$ cat config.mk
export PLATFORM = ihp-sg13g2
export DESIGN_NAME = stepper_step_scheduler
export DESIGN_NICKNAME = d
export VERILOG_FILES = /design/src/rtl/stepper_pkg.sv /design/src/rtl/stepper_step_scheduler_delay.sv /design/src/rtl/stepper_step_scheduler.sv
export SDC_FILE = /design/constraint.sdc
export NUM_CORES = 1
export LEC_CHECK = 0
export ABC_AREA = 1
export BUFFER_PORTS_ARGS = -buffer_cell sg13g2_buf_1
export CAP_MARGIN = 20
export CORE_MARGIN = 24
export CORE_UTILIZATION = 53
export CTS_CLUSTER_SIZE = 6
export DETAILED_ROUTE_END_ITERATION = 6
export PLACE_DENSITY = 0.89
export SLEW_MARGIN = 20
export SYNTH_ARGS = -nofsm -noshare
export SYNTH_HDL_FRONTEND = slang
export SYNTH_SLANG_ARGS = --single-unit
$ cat constraint.sdc
create_clock -name clk -period 2 [get_ports clk]
set_input_delay 0.4 -clock clk [delete_from_list [all_inputs] [get_ports clk]]
set_output_delay 0.4 -clock clk [all_outputs]
set_load 0.05 [all_outputs]
$ cat src/rtl/stepper_pkg.sv
// Shared types, phase tables and helpers for the stepper step scheduler.
// Build macro STEPPER_HALF_STEP_EN selects the 8-entry half-step table; default is the 4-entry wave table.
package stepper_pkg;

  typedef enum logic [1:0] {
    ST_IDLE = 2'd0,
    ST_STEP = 2'd1,
    ST_WAIT = 2'd2
  } state_e;

  localparam int MIN_DELAY = 2;
  localparam int PHASE_W   = 3;

  // Entry 0 sits in the least-significant nibble.
  localparam logic [15:0] WAVE_TABLE = {4'b1000, 4'b0100, 4'b0010, 4'b0001};
  localparam logic [31:0] HALF_TABLE = {4'b1001, 4'b1000, 4'b1100, 4'b0100,
                                        4'b0110, 4'b0010, 4'b0011, 4'b0001};

`ifdef STEPPER_HALF_STEP_EN
  localparam int PHASE_LEN = 8;
`else
  localparam int PHASE_LEN = 4;
`endif

  function automatic logic [3:0] phase_pattern(input logic [PHASE_W-1:0] idx);
    if (PHASE_LEN == 8) return HALF_TABLE[{idx, 2'b00} +: 4];
    return WAVE_TABLE[{idx[1:0], 2'b00} +: 4];
  endfunction

  function automatic logic [PHASE_W-1:0] next_phase(input logic [PHASE_W-1:0] idx,
                                                    input logic fwd);
    if (fwd) return (idx == PHASE_W'(PHASE_LEN - 1)) ? '0 : idx + PHASE_W'(1);
    return (idx == '0) ? PHASE_W'(PHASE_LEN - 1) : idx - PHASE_W'(1);
  endfunction

endpackage

$ cat src/rtl/stepper_step_scheduler_delay.sv
// Inter-step delay down-counter: load has priority, decrements while enabled, stops at zero.
module step_delay_counter #(
  parameter int DELAY_W = 24
) (
  input  logic               clk,
  input  logic               reset,
  input  logic               load,
  input  logic [DELAY_W-1:0] load_value,
  input  logic               enable,
  output logic               zero
);

  logic [DELAY_W-1:0] count;

  always_ff @(posedge clk) begin
    if (reset) begin
      count <= '0;
    end else if (load) begin
      count <= load_value;
    end else if (enable && (count != '0)) begin
      count <= count - DELAY_W'(1);
    end
  end

  assign zero = (count == '0);

endmodule

$ cat src/rtl/stepper_step_scheduler.sv
// Stepper move scheduler: accepts move commands and issues coil phase steps at a fixed period.
// Build macro STEPPER_HALF_STEP_EN (see stepper_pkg) selects half-step vs wave drive.
module stepper_step_scheduler
  import stepper_pkg::*;
#(
  parameter int COUNT_W = 8,
  parameter int DELAY_W = 24
) (
  input  logic               clk,
  input  logic               reset,
  input  logic               cmd_valid,
  output logic               cmd_ready,
  input  logic               cmd_dir,
  input  logic [COUNT_W-1:0] cmd_steps,
  input  logic [DELAY_W-1:0] cmd_delay,
  input  logic               abort,
  output logic [3:0]         stepper_signals,
  output logic               busy,
  output logic               done,
  output logic [COUNT_W-1:0] steps_remaining
);

  state_e             state;
  logic               dir;
  logic [DELAY_W-1:0] delay_eff;
  logic [DELAY_W-1:0] cnt_value;
  logic [PHASE_W-1:0] phase_idx;
  logic [PHASE_W-1:0] phase_nxt;
  logic               zero_pending;
  logic               cnt_load;
  logic               cnt_enable;
  logic               cnt_zero;
  logic               accept;

  assign cmd_ready = (state == ST_IDLE) && !abort;
  assign accept    = cmd_valid && cmd_ready;
  assign busy      = (state != ST_IDLE);
  assign phase_nxt = next_phase(phase_idx, dir);

  // The final step waits one extra cycle so done lands a full period after the last update.
  always_comb begin
    cnt_load   = 1'b0;
    cnt_value  = '0;
    cnt_enable = (state == ST_WAIT);
    if (busy && abort) begin
      cnt_load = 1'b1;
    end else if (state == ST_STEP) begin
      cnt_load  = 1'b1;
      cnt_value = (steps_remaining == COUNT_W'(1)) ? delay_eff - DELAY_W'(1)
                                                    : delay_eff - DELAY_W'(MIN_DELAY);
    end
  end

  step_delay_counter #(.DELAY_W(DELAY_W)) u_delay (
    .clk        (clk),
    .reset      (reset),
    .load       (cnt_load),
    .load_value (cnt_value),
    .enable     (cnt_enable),
    .zero       (cnt_zero)
  );

  always_ff @(posedge clk) begin
    if (reset) begin
      state           <= ST_IDLE;
      dir             <= 1'b0;
      delay_eff       <= DELAY_W'(MIN_DELAY);
      phase_idx       <= '0;
      stepper_signals <= phase_pattern('0);
      steps_remaining <= '0;
      zero_pending    <= 1'b0;
      done            <= 1'b0;
    end else begin
      done         <= zero_pending;
      zero_pending <= 1'b0;
      case (state)
        ST_IDLE: begin
          if (accept) begin
            dir             <= cmd_dir;
            delay_eff       <= (cmd_delay < DELAY_W'(MIN_DELAY)) ? DELAY_W'(MIN_DELAY) : cmd_delay;
            steps_remaining <= cmd_steps;
            if (cmd_steps != '0) state <= ST_STEP;
            else zero_pending <= 1'b1;
          end
        end
        ST_STEP: begin
          phase_idx       <= phase_nxt;
          stepper_signals <= phase_pattern(phase_nxt);
          if (abort) begin
            state           <= ST_IDLE;
            steps_remaining <= '0;
          end else begin
            state           <= ST_WAIT;
            steps_remaining <= steps_remaining - COUNT_W'(1);
          end
        end
        ST_WAIT: begin
          if (abort) begin
            state           <= ST_IDLE;
            steps_remaining <= '0;
          end else if (cnt_zero) begin
            if (steps_remaining != '0) begin
              state <= ST_STEP;
            end else begin
              state <= ST_IDLE;
              done  <= 1'b1;
            end
          end
        end
        default: state <= ST_IDLE;
      endcase
    end
  end

endmodule

==> results of run 1 <==
[synth_stat cells (4+ instances only)]
cell and count:
o21ai_1 48, buf_1 20, nand4_1 7, nand2b_1 14
nor4_1 10, buf_4 4, nand2_1 109, inv_1 69
nor2b_1 7, nor3_1 5, nor2_1 77, dfrbpq_1 67
nand3_1 28, a22oi_1 23, a21oi_1 53, xnor2_1 16
[layer usage]
metal	share of wire (%)	global-route usage, %	up-vias
Metal1	-	-	2273
Metal2	50	19.2	1995
Metal3	39	11.0	301
Metal4	11	0.111	2
Metal5	0.023	0	-
[state kept, by name, indices dropped and copies added (netlist names)]
signal and count:
stepper_signals 4, steps_remaining 8, dir 1, u_delay.count 24, zero_pending 1, delay_eff 24, state 2, phase_idx 2
done 1
[area by class of cell]
class | instances | area [µm²] | share of cell area [%]
Sequential cell | 67 | 3290 | 34.8
Timing Repair Buffer | 128 | 1060 | 11.2
Clock buffer | 17 | 392 | 4.15
Tie cell | 67 | 486 | 5.14
Clock inverter | 13 | 70.8 | 0.749
Inverter | 70 | 386 | 4.09
Multi-Input combinational cell | 412 | 3770 | 39.9
[critical path: cells and delay by family (launching register included)]
family	cells	cell delay, ns
flip-flops	1	0.19
AND/OR/NAND/NOR	13	1.83
buffers and inverters	1	0.17
[cell families (layout without fill, tap and decap cells)]
family,after synthesis,in the layout,synth area share [%]
xor+xnor,17,17,3.29
other cells,1,67,0.0967
buf+inv,95,228,7.93
flops,67,67,43.7
simple gates,269,269,29.1
compound gates,126,126,15.9
[power groups by stage]
stage	Clock (mW)	Combinational [mW]	Sequential, mW
global placement	0	0.789	2.10
detailed placement	0	0.818	2.10
finish	1.03	1.06	2.09
global route	1.11	1.16	2.11
floorplan	0	0.594	2.12
CTS	1.03	0.832	2.09
[stage by stage]
stage	hold slack, ns	utilization (%)	std cells	area, µm²
CTS	0.217	66.5	742	8940
floorplan	0.265	-	641	7990
detailed placement	0.275	63.0	711	8470
global placement	0.272	63.0	711	8470
finish	0.235	70.3	774	9450
global route	0.209	70.3	774	9450
[how the worst max path moves through the flow]
stage,start,end,slack [ns],depth (start not counted)
5_1_grt,u_delay.count[1],u_delay.count[3],-0.40,15
6_report,u_delay.count[1],u_delay.count[23],-0.33,14
2_1_floorplan,u_delay.count[0],u_delay.count[5],-0.09,15
3_5_place_dp,u_delay.count[0],u_delay.count[7],0.01,14
4_1_cts,u_delay.count[0],u_delay.count[7],0.007,15
3_3_place_gp,u_delay.count[0],u_delay.count[6],0.14,14
[what timing repair did]
| action | 4_1_cts | 5_1_grt |
|---|---|---|
| pin swaps | 1 | 20 |
| endpoints found under the setup margin | 1 | 24 |
| setup buffers | 1 | 44 |
| hold endpoints to repair | 0 | 0 |
| gates resized for setup | 1 | 62 |
==> reports/metrics.yaml, run 1 <==
setup_path:
  r2r_end: "u_delay.count[23]"
  arrival_ns: 2.53
  start_kind: "flop"
  rr_worst_depth: 14
  ff2ff_setup_slack_ns: -0.33
  cp_slowest_cell: "nand4_1"
  end_kind: "flop"
  crit_fanout: 7
  crit_required_ns: 2.21
  slowest_delay_ns: 0.23
  worstSetupPathType: "reg -> reg"
  crit_chain: "nor2_2 -> nand4_1 -> nor3_2 -> nand4_1 -> nor3_2 -> nand4_1 -> nor3_2 -> nand3_1 -> nand2_2 -> nand2_2 -> buf_1 -> nand2_1 -> nor2b_1 -> nor2_1"
  r2r_start: "u_delay.count[1]"
clock_network:
  cts.sinks: 67
  numCtsBuffers: 17
  cts_hold_buf: 0
  htreeDepth: 4
  cts_tree: "built"
  clock-root-buffer: "buf_4"
  clkLatencyLatePin_ns: 0.34
  path_clk_slew_ns: 0.04
  cts_buffer_depth: 2
drt:
  wl_metal4_mm: 1.89
  vias: 4571
  drc: 0
  wl_metal2_mm: 8.51
  antenna_left: 0
  drt_wl_total_mm: 17.1
  avgViaCountPerCell: 5.91
  drt_first_iter_violations: 355
  wl_per_cell_um: 22.1
  drt_first_pass_iters: 4
  wl_metal3_mm: 6.70
hold_path:
  min_from: "cmd_delay[0]"
  hold_depth: 3
  worstHoldPathType: "in -> reg"
  whs_endpoint: "delay_eff[0]"
timing:
  rsz0062_at_grt: "true"
  finalSetupViolCount: 27
  hold_viol_final: 0
  setup_ws_ns: -0.326
  post-route-period-util_pct: 116
  finalSetupTns_ns: -6.52
  max-slew-margin-rel_pct: 86.2
  max_freq_mhz: 430
  tightest_slew_ns: 0.347
  final_max_slew_viol_count: 0
  fin_crit_ns: 2.33
  clock_skew_ns: 0.00511
  drv_fanout: 1
pwr:
  p_int_mw: 3.05
  cellLeakagePower_nw: 313
  power_frac_clock_pct: 24.5
  seq_power_share_pct: 50.0
  peakVddDrop_mv: 7.11
  power_mw: 4.18
  switching_share_pct: 27.2
  p_switching_mw: 1.14
  pwr-share-comb_pct: 25.4
  p_per_area_nw_per_um2: 443
placed_design:
  dp_slack_ns: 0.0107
  place.gp.congestion: 0.511
  io_buffers: 51
  place_hpwl_mm: 11.6
layout:
  n_antenna_cell: 0
  layout.nets: 800
  syn_to_final_growth_pct: 25.9
  layout_common_cells: "116 x buf_1, 88 x nand2_1, 80 x inv_1"
  drive_gt1_share_pct: 10.2
  final_common_cell: "buf_1"
  nFillCells: 598
logic_synthesis:
  ys_types: 28
  ys_seq_elements: 67
  ys_warn_count: 1
  synth_top_area_share_pct: 43.7
  synth_top_cell_by_area: "dfrbpq_1"
  synth-main-ff-cell: "dfrbpq_1"
  synthTopCellsByArea: "dfrbpq_1 44%, nand2_1 11%, nor2_1 7.4%"
  synth.cell_area_um2: 7510
  synthCells: 575
  ys_seq_area_share_pct: 43.7
  avgSynthCellArea_um2: 13.1
floorplan:
  initial_utilization_pct: 55.9
  dieArea_um2: 27900
  fp.dieW_um: 167
  core_um2: 13400
  rows: 30
  num_tap_cells: 0
  io_pins: 52
  die_y_um: 167
outcome:
  outcome: "finished, violations left"
  violations: "max-fanout violations, negative setup slack"
global_routing:
  grt_max_degree: 17
  grt_pass1_wl_mm: 24.3
  grt_pass1_vias: 4139
  grt.overflow.total: 0
  antenna_found_initial: 0
  grt_usage_pct: 7.33
flow_run:
  drv_cap: 0
Power figures use the tool's default switching activity.
==> inputs of run 2 (changes only) <==
- BUFFER_PORTS_ARGS: -buffer_cell sg13g2_buf_1 -> default
- CELL_PAD_IN_SITES_DETAIL_PLACEMENT: default -> 1
- CELL_PAD_IN_SITES_GLOBAL_PLACEMENT: default -> 1
- CORE_UTILIZATION: 53 -> 44
- DONT_BUFFER_PORTS: default -> 1
- REMOVE_ABC_BUFFERS: default -> 1
==> run 2 against run 1 <==
- the flow still finishes with violations (max-fanout violations, negative setup slack)
- sequential cell count unchanged
- die area increased by 14%
- total power decreased by 1.6%
- worst setup slack improved by 0.22 ns
- sequential share of layout area increased by 1.8 points
- clock-buffer cell count unchanged
- global-route usage increased by 0.53 points
- first-iteration DRC count decreased by 17%
- critical path type unchanged
- largest power group unchanged
- highest routed layer unchanged
==> reports/metrics.yaml, run 2 (synthesis results as in run 1) <==
outcome:
  outcome: "finished, violations left"
  violations: "max-fanout violations, negative setup slack"
setup_path:
  end_kind: "flop"
  crit_fanout: 7  # unchanged
  crit_required_ns: 2.22  # about the same
  crit_family: "simple AND/OR/NAND/NOR gates"
  slowest_delay_ns: 0.22  # about the same
  worst-path-buf-inv: 2  # +1
  arrival_ns: 2.32  # -0.21 ns
  worstSetupPathType: "reg -> reg"
  crit_chain: "nor2_2 -> nand4_1 -> nor3_2 -> nand4_1 -> nor3_2 -> nand4_1 -> nor3_2 -> nand3_1 -> nand2_2 -> nand2_2 -> buf_8 -> buf_2 -> nand2_1 -> nand2_2 -> nor2_2"
  cp_slowest_cell: "nand4_1"
  start_kind: "flop"
pwr:
  power_mw: 4.12  # -1.6%
  peakVddDrop_mv: 4.97  # -30%
  p_per_area_nw_per_um2: 458  # +3.4%
  cellLeakagePower_nw: 408  # +30%
layout:
  drive_gt1_share_pct: 8.52  # -1.7 points
  nFillCells: 1224  # +100%
  layout.nets: 742  # -7.2%
  final_core_utilization_pct: 55.2  # -15 points
  final_common_cell: "nand2_1"
  syn_to_final_growth_pct: 19.7
  reg_top3: "delay_eff (24), u_delay.count (24), steps_remaining (8)"
  layout_common_cells: "100 x nand2_1, 80 x inv_1, 69 x nor2_1"
  n_antenna_cell: 0  # unchanged
timing:
  final_max_slew_viol_count: 0  # unchanged
  max-slew-margin-rel_pct: 81.0  # -5.2 points
  drv_fanout: 1  # unchanged
  hold_viol_final: 0  # unchanged
  rsz0062_at_grt: "true"
  fin_crit_ns: 2.10  # -0.225 ns
  max_freq_mhz: 476  # +11%
  tightest_slew_ns: 0.478  # +0.131 ns
  fin_hold_ws_ns: 0.113  # -0.122 ns
  finalSetupViolCount: 24  # -11%
  clock_skew_ns: 0.00747  # +0.00235 ns
  setup_ws_ns: -0.101  # +0.225 ns
  post-route-period-util_pct: 105  # -11 points
drt:
  wl_per_cell_um: 27.3  # +24%
  drc: 0  # unchanged
  drt_first_pass_iters: 6  # +2
  drt_first_iter_violations: 295  # -17%
  avgViaCountPerCell: 6.07  # +2.8%
  antenna_left: 0  # unchanged
  vias: 4345  # -4.9%
  drt_wl_total_mm: 19.6  # +15%
floorplan:
  io_pins: 52  # unchanged
  die_y_um: 179  # +7.0%
  fp.dieW_um: 179  # +7.0%
  initial_utilization_pct: 46.1  # -9.7 points
  num_tap_cells: 0  # unchanged
  dieArea_um2: 31900  # +14%
  rows: 33  # +10%
  core_um2: 16300  # +21%
clock_network:
  path_clk_slew_ns: 0.04  # about the same
  cts_tree: "built"
  clock-root-buffer: "buf_4"
  htreeDepth: 4  # unchanged
  cts.sinks: 67  # unchanged
  cts_buffer_depth: 2  # unchanged
  numCtsBuffers: 17  # unchanged
  clkLatencyLatePin_ns: 0.34  # about the same
placed_design:
  io_buffers: 0  # -100%
  dp_slack_ns: 0.0527  # +0.0420 ns
  place_hpwl_mm: 14.2  # +22%
  place.gp.congestion: 0.533  # +4.2%
flow_run:
  drv_cap: 0  # unchanged
global_routing:
  grt.overflow.total: 0  # unchanged
  grt_usage_pct: 7.86  # +0.53 points
  grt_max_degree: 17  # unchanged
  antenna_found_initial: 0  # unchanged
  grt_pass1_wl_mm: 28.2  # +16%
  grt_pass1_vias: 4273  # +3.2%
hold_path:
  worstHoldPathType: "in -> reg"
run 2: what timing repair did:
action	in CTS	in global routing
gates resized for setup	0	45
hold buffers	0	0
setup endpoints to repair	0	24
setup buffers	0	11
run 2: final cells by class:
type / count / area [µm²] / area share [%]
inverters: 70 / 386 / 4.30
multi-input cells: 412 / 3710 / 41.2
tie cells: 67 / 486 / 5.41
flip-flops and latches: 67 / 3290 / 36.5
clock inverters: 13 / 70.8 / 0.787
clock buffers: 17 / 392 / 4.36
repair buffers: 70 / 666 / 7.41
run 2: path summary, 6_finish.rpt:
kind              cells after the start  slack (ns)                to        startpoint
setup / recovery                     15       -0.10  u_delay.count[9]  u_delay.count[1]
hold / removal                        1        0.11          state[1]             reset
setup reg to reg                     15       -0.10  u_delay.count[9]  u_delay.count[1]
hold reg to reg                       2        0.30              done      zero_pending
run 2: power breakdown:
group	switching [mW]	internal [mW]
combinational	0.611	0.374
clock	0.411	0.622
sequential	0.0879	2.01
run 2: per-layer routing:
metal	wire length [µm]	share of wire [%]	vias up	track usage [%]
Metal1	-	-	2149	-
Metal2	10300	53	2012	20.1
Metal3	7950	41	180	12.1
Metal4	1250	6.4	4	0.171
Metal5	49	0.25	-	0
run 2: per-stage QoR:
step / instance area, µm² / setup TNS, ns / std cells
3_5_place_dp: 8210 / 0 / 675
2_1_floorplan: 7780 / -8.74 / 616
6_report: 8990 / -1.72 / 716
5_1_grt: 8990 / -5.38 / 716
4_1_cts: 8680 / 0 / 705
3_3_place_gp: 8210 / 0 / 675
==> inputs of run 3 (changes only) <==
- CELL_PAD_IN_SITES_DETAIL_PLACEMENT: 1 -> default
- CELL_PAD_IN_SITES_GLOBAL_PLACEMENT: 1 -> default
- CORE_UTILIZATION: 44 -> 55
- PLACE_DENSITY: 0.89 -> 0.87
- SKIP_LAST_GASP: default -> 1
==> run 3 against run 2 <==
- the flow still finishes with violations (max-fanout violations, negative setup slack)
- utilization grew 14 points
- first-iteration DRC count grew 21%
- clock power is essentially flat
- design area grew 1.4%
- register-to-register slack gained 0.07 ns
- worst hold slack gained 0.0015 ns
- largest cell class unchanged
==> reports/metrics.yaml, run 3 (synthesis results as in run 1) <==
drt:
  drt_wl_total_mm: 16.7  # -15%
  vias: 4340  # -0.12%
  drt_first_pass_iters: 4  # -2
  drc: 0  # unchanged
  wl_per_cell_um: 22.8  # -17%
  antenna_left: 0  # unchanged
  drt_first_iter_violations: 356  # +21%
  avgViaCountPerCell: 5.94  # -2.2%
layout:
  reg_top3: "delay_eff (24), u_delay.count (24), steps_remaining (8)"
  syn_to_final_growth_pct: 21.4
  nFillCells: 655  # -46%
  post_layout_nonfiller_instances: 731  # +2.1%
  multi_input_area_um2: 3740  # +1.0%
  final_common_cell: "nand2_1"
  layout_common_cells: "94 x nand2_1, 80 x inv_1, 75 x buf_1"
  ff_latch_area_um2: 3290  # unchanged
  drive_gt1_share_pct: 9.17  # +0.65 points
  n_antenna_cell: 0  # unchanged
  layout.nets: 757  # +2.0%
clock_network:
  cts_buffer_depth: 2  # unchanged
  cts.sinks: 67  # unchanged
  numCtsBuffers: 17  # unchanged
  clock-root-buffer: "buf_4"
  cts_tree: "built"
  htreeDepth: 4  # unchanged
  clkLatencyLatePin_ns: 0.33  # about the same
  path_clk_slew_ns: 0.03  # about the same
  cts_hold_buf: 0  # unchanged
placed_design:
  place.gp.congestion: 0.541  # +1.6%
  dp_cells: 673  # -0.30%
  io_buffers: 0  # unchanged
  place_hpwl_mm: 12.4  # -13%
global_routing:
  grt_usage_pct: 8.26  # +0.40 points
  grt_max_degree: 17  # unchanged
  grt_pass1_wl_mm: 25.5  # -9.7%
  antenna_found_initial: 0  # unchanged
  grt.overflow.total: 0  # unchanged
  grt_pass1_vias: 4061  # -5.0%
setup_path:
  ff2ff_setup_slack_ns: -0.03  # +0.07 ns
  crit_required_ns: 2.21  # about the same
  start_kind: "flop"
  crit_fanout: 8  # +1
  worstSetupPathType: "reg -> reg"
  r2r_start: "u_delay.count[0]"
  end_kind: "flop"
  arrival_ns: 2.24  # -0.08 ns
  rr_worst_depth: 15  # unchanged
  startpoint: "u_delay.count[0]"
  r2r_end: "u_delay.count[4]"
  endpoint: "u_delay.count[4]"
timing:
  hold_viol_final: 0  # unchanged
  post-route-period-util_pct: 102  # -3.4 points
  max_freq_mhz: 492  # +3.4%
  drv_fanout: 1  # unchanged
  final_max_slew_viol_count: 0  # unchanged
  clock_skew_ns: 0.00398  # -0.00349 ns
  fin_crit_ns: 2.03  # -0.0689 ns
  setup_ws_ns: -0.0321  # +0.0689 ns
  max-slew-margin-rel_pct: 81.8  # +0.80 points
  rsz0062_at_grt: "true"
  finalSetupViolCount: 11  # -54%
  tightest_slew_ns: 0.457  # -0.0202 ns
pwr:
  p_int_mw: 3.04  # +1.1%
  switching_share_pct: 26.4  # -0.61 points
  peakVddDrop_mv: 7.34  # +48%
  p_switching_mw: 1.09  # -2.0%
  p_per_area_nw_per_um2: 453  # -1.1%
  power_frac_clock_pct: 24.7  # -0.4 points
  power_mw: 4.13  # +0.25%
  seq_power_share_pct: 50.9  # about the same
  cellLeakagePower_nw: 305  # -25%
  pwr-share-comb_pct: 24.4  # +0.5 points
flow_run:
  drv_cap: 0  # unchanged
floorplan:
  fp.dieW_um: 165  # -7.7%
  rows: 30  # -9.1%
  dieArea_um2: 27200  # -15%
  io_pins: 52  # unchanged
  initial_utilization_pct: 56.8  # +11 points
  core_um2: 13200  # -19%
  num_tap_cells: 0  # unchanged
  die_y_um: 165  # -7.7%
outcome:
  violations: "max-fanout violations, negative setup slack"
  outcome: "finished, violations left"
hold_path:
  worstHoldPathType: "in -> reg"
[run 3: layout make-up]
type | instances | share of cell area [%]
multi-input cells | 412 | 41.1
flip-flops and latches | 67 | 36.0
repair buffers | 85 | 8.22
tie cells | 67 | 5.33
clock buffers | 17 | 4.30
inverters | 70 | 4.28
clock inverters | 13 | 0.776
[run 3: stage by stage]
| stage | hold slack, ns | setup TNS [ns] | util (%) | area (µm²) | setup slack (ns) |
|---|---|---|---|---|---|
| after floorplan | 0.258 | -8.74 | - | 7780 | -0.374 |
| after global routing | 0.0888 | -2.77 | 68.9 | 9120 | -0.148 |
| after global placement | 0.279 | 0 | 61.9 | 8190 | 0.0460 |
| final | 0.115 | -0.136 | 68.9 | 9120 | -0.0321 |
| after CTS | 0.104 | 0 | 66.7 | 8830 | 0.00123 |
| after detailed placement | 0.277 | -1.04 | 61.9 | 8190 | -0.110 |
[run 3: repair_timing]
action                     4_1_cts  5_1_grt
cloned                           0        0
hold endpoints to repair         0        0
gates resized for setup          2       48
setup buffers                   22       12
pin swaps                        5       19
setup endpoints to repair       20       26
[run 3: metal layers]
metal   global-route usage [%]  wire length (µm)  vias to the layer above  share of wire [%]
Metal1                       -                 -                     2181                  -
Metal2                    21.2              8270                     1908                 50
Metal3                    12.5              6950                      245                 42
Metal4                   0.321              1400                        6                8.4
Metal5                       0                47                        -               0.28
[run 3: worst max-delay path: stages (launching register included)]
cell and delay (ns):
dfrbpq_2 0.20, nor2_2 0.10, nand4_1 0.12, buf_1 0.10, nor3_2 0.09, nand4_1 0.19
nor3_2 0.14, nand4_1 0.18, nor3_2 0.13, nand3_1 0.13, nand2_2 0.07, nand2_2 0.09
buf_4 0.11, buf_8 0.08, nand2_1 0.04, nor2b_2 0.12
[run 3: how the worst min path moves through the flow]
stage	start	to	slack [ns]	cells after the start
global route	reset	steps_remaining[5]	0.09	1
global placement	zero_pending	done	0.28	2
floorplan	zero_pending	done	0.26	2
detailed placement	zero_pending	done	0.28	2
finish	reset	steps_remaining[5]	0.11	1
CTS	reset	state[1]	0.10	1
[run 3: power by group through the flow]
stage	registers [mW]	logic, mW	clock network (mW)
final	2.10	1.01	1.02
after global routing	2.11	1.11	1.10
after CTS	2.10	0.858	1.03
after detailed placement	2.11	0.784	0
after global placement	2.11	0.752	0
after floorplan	2.12	0.571	0
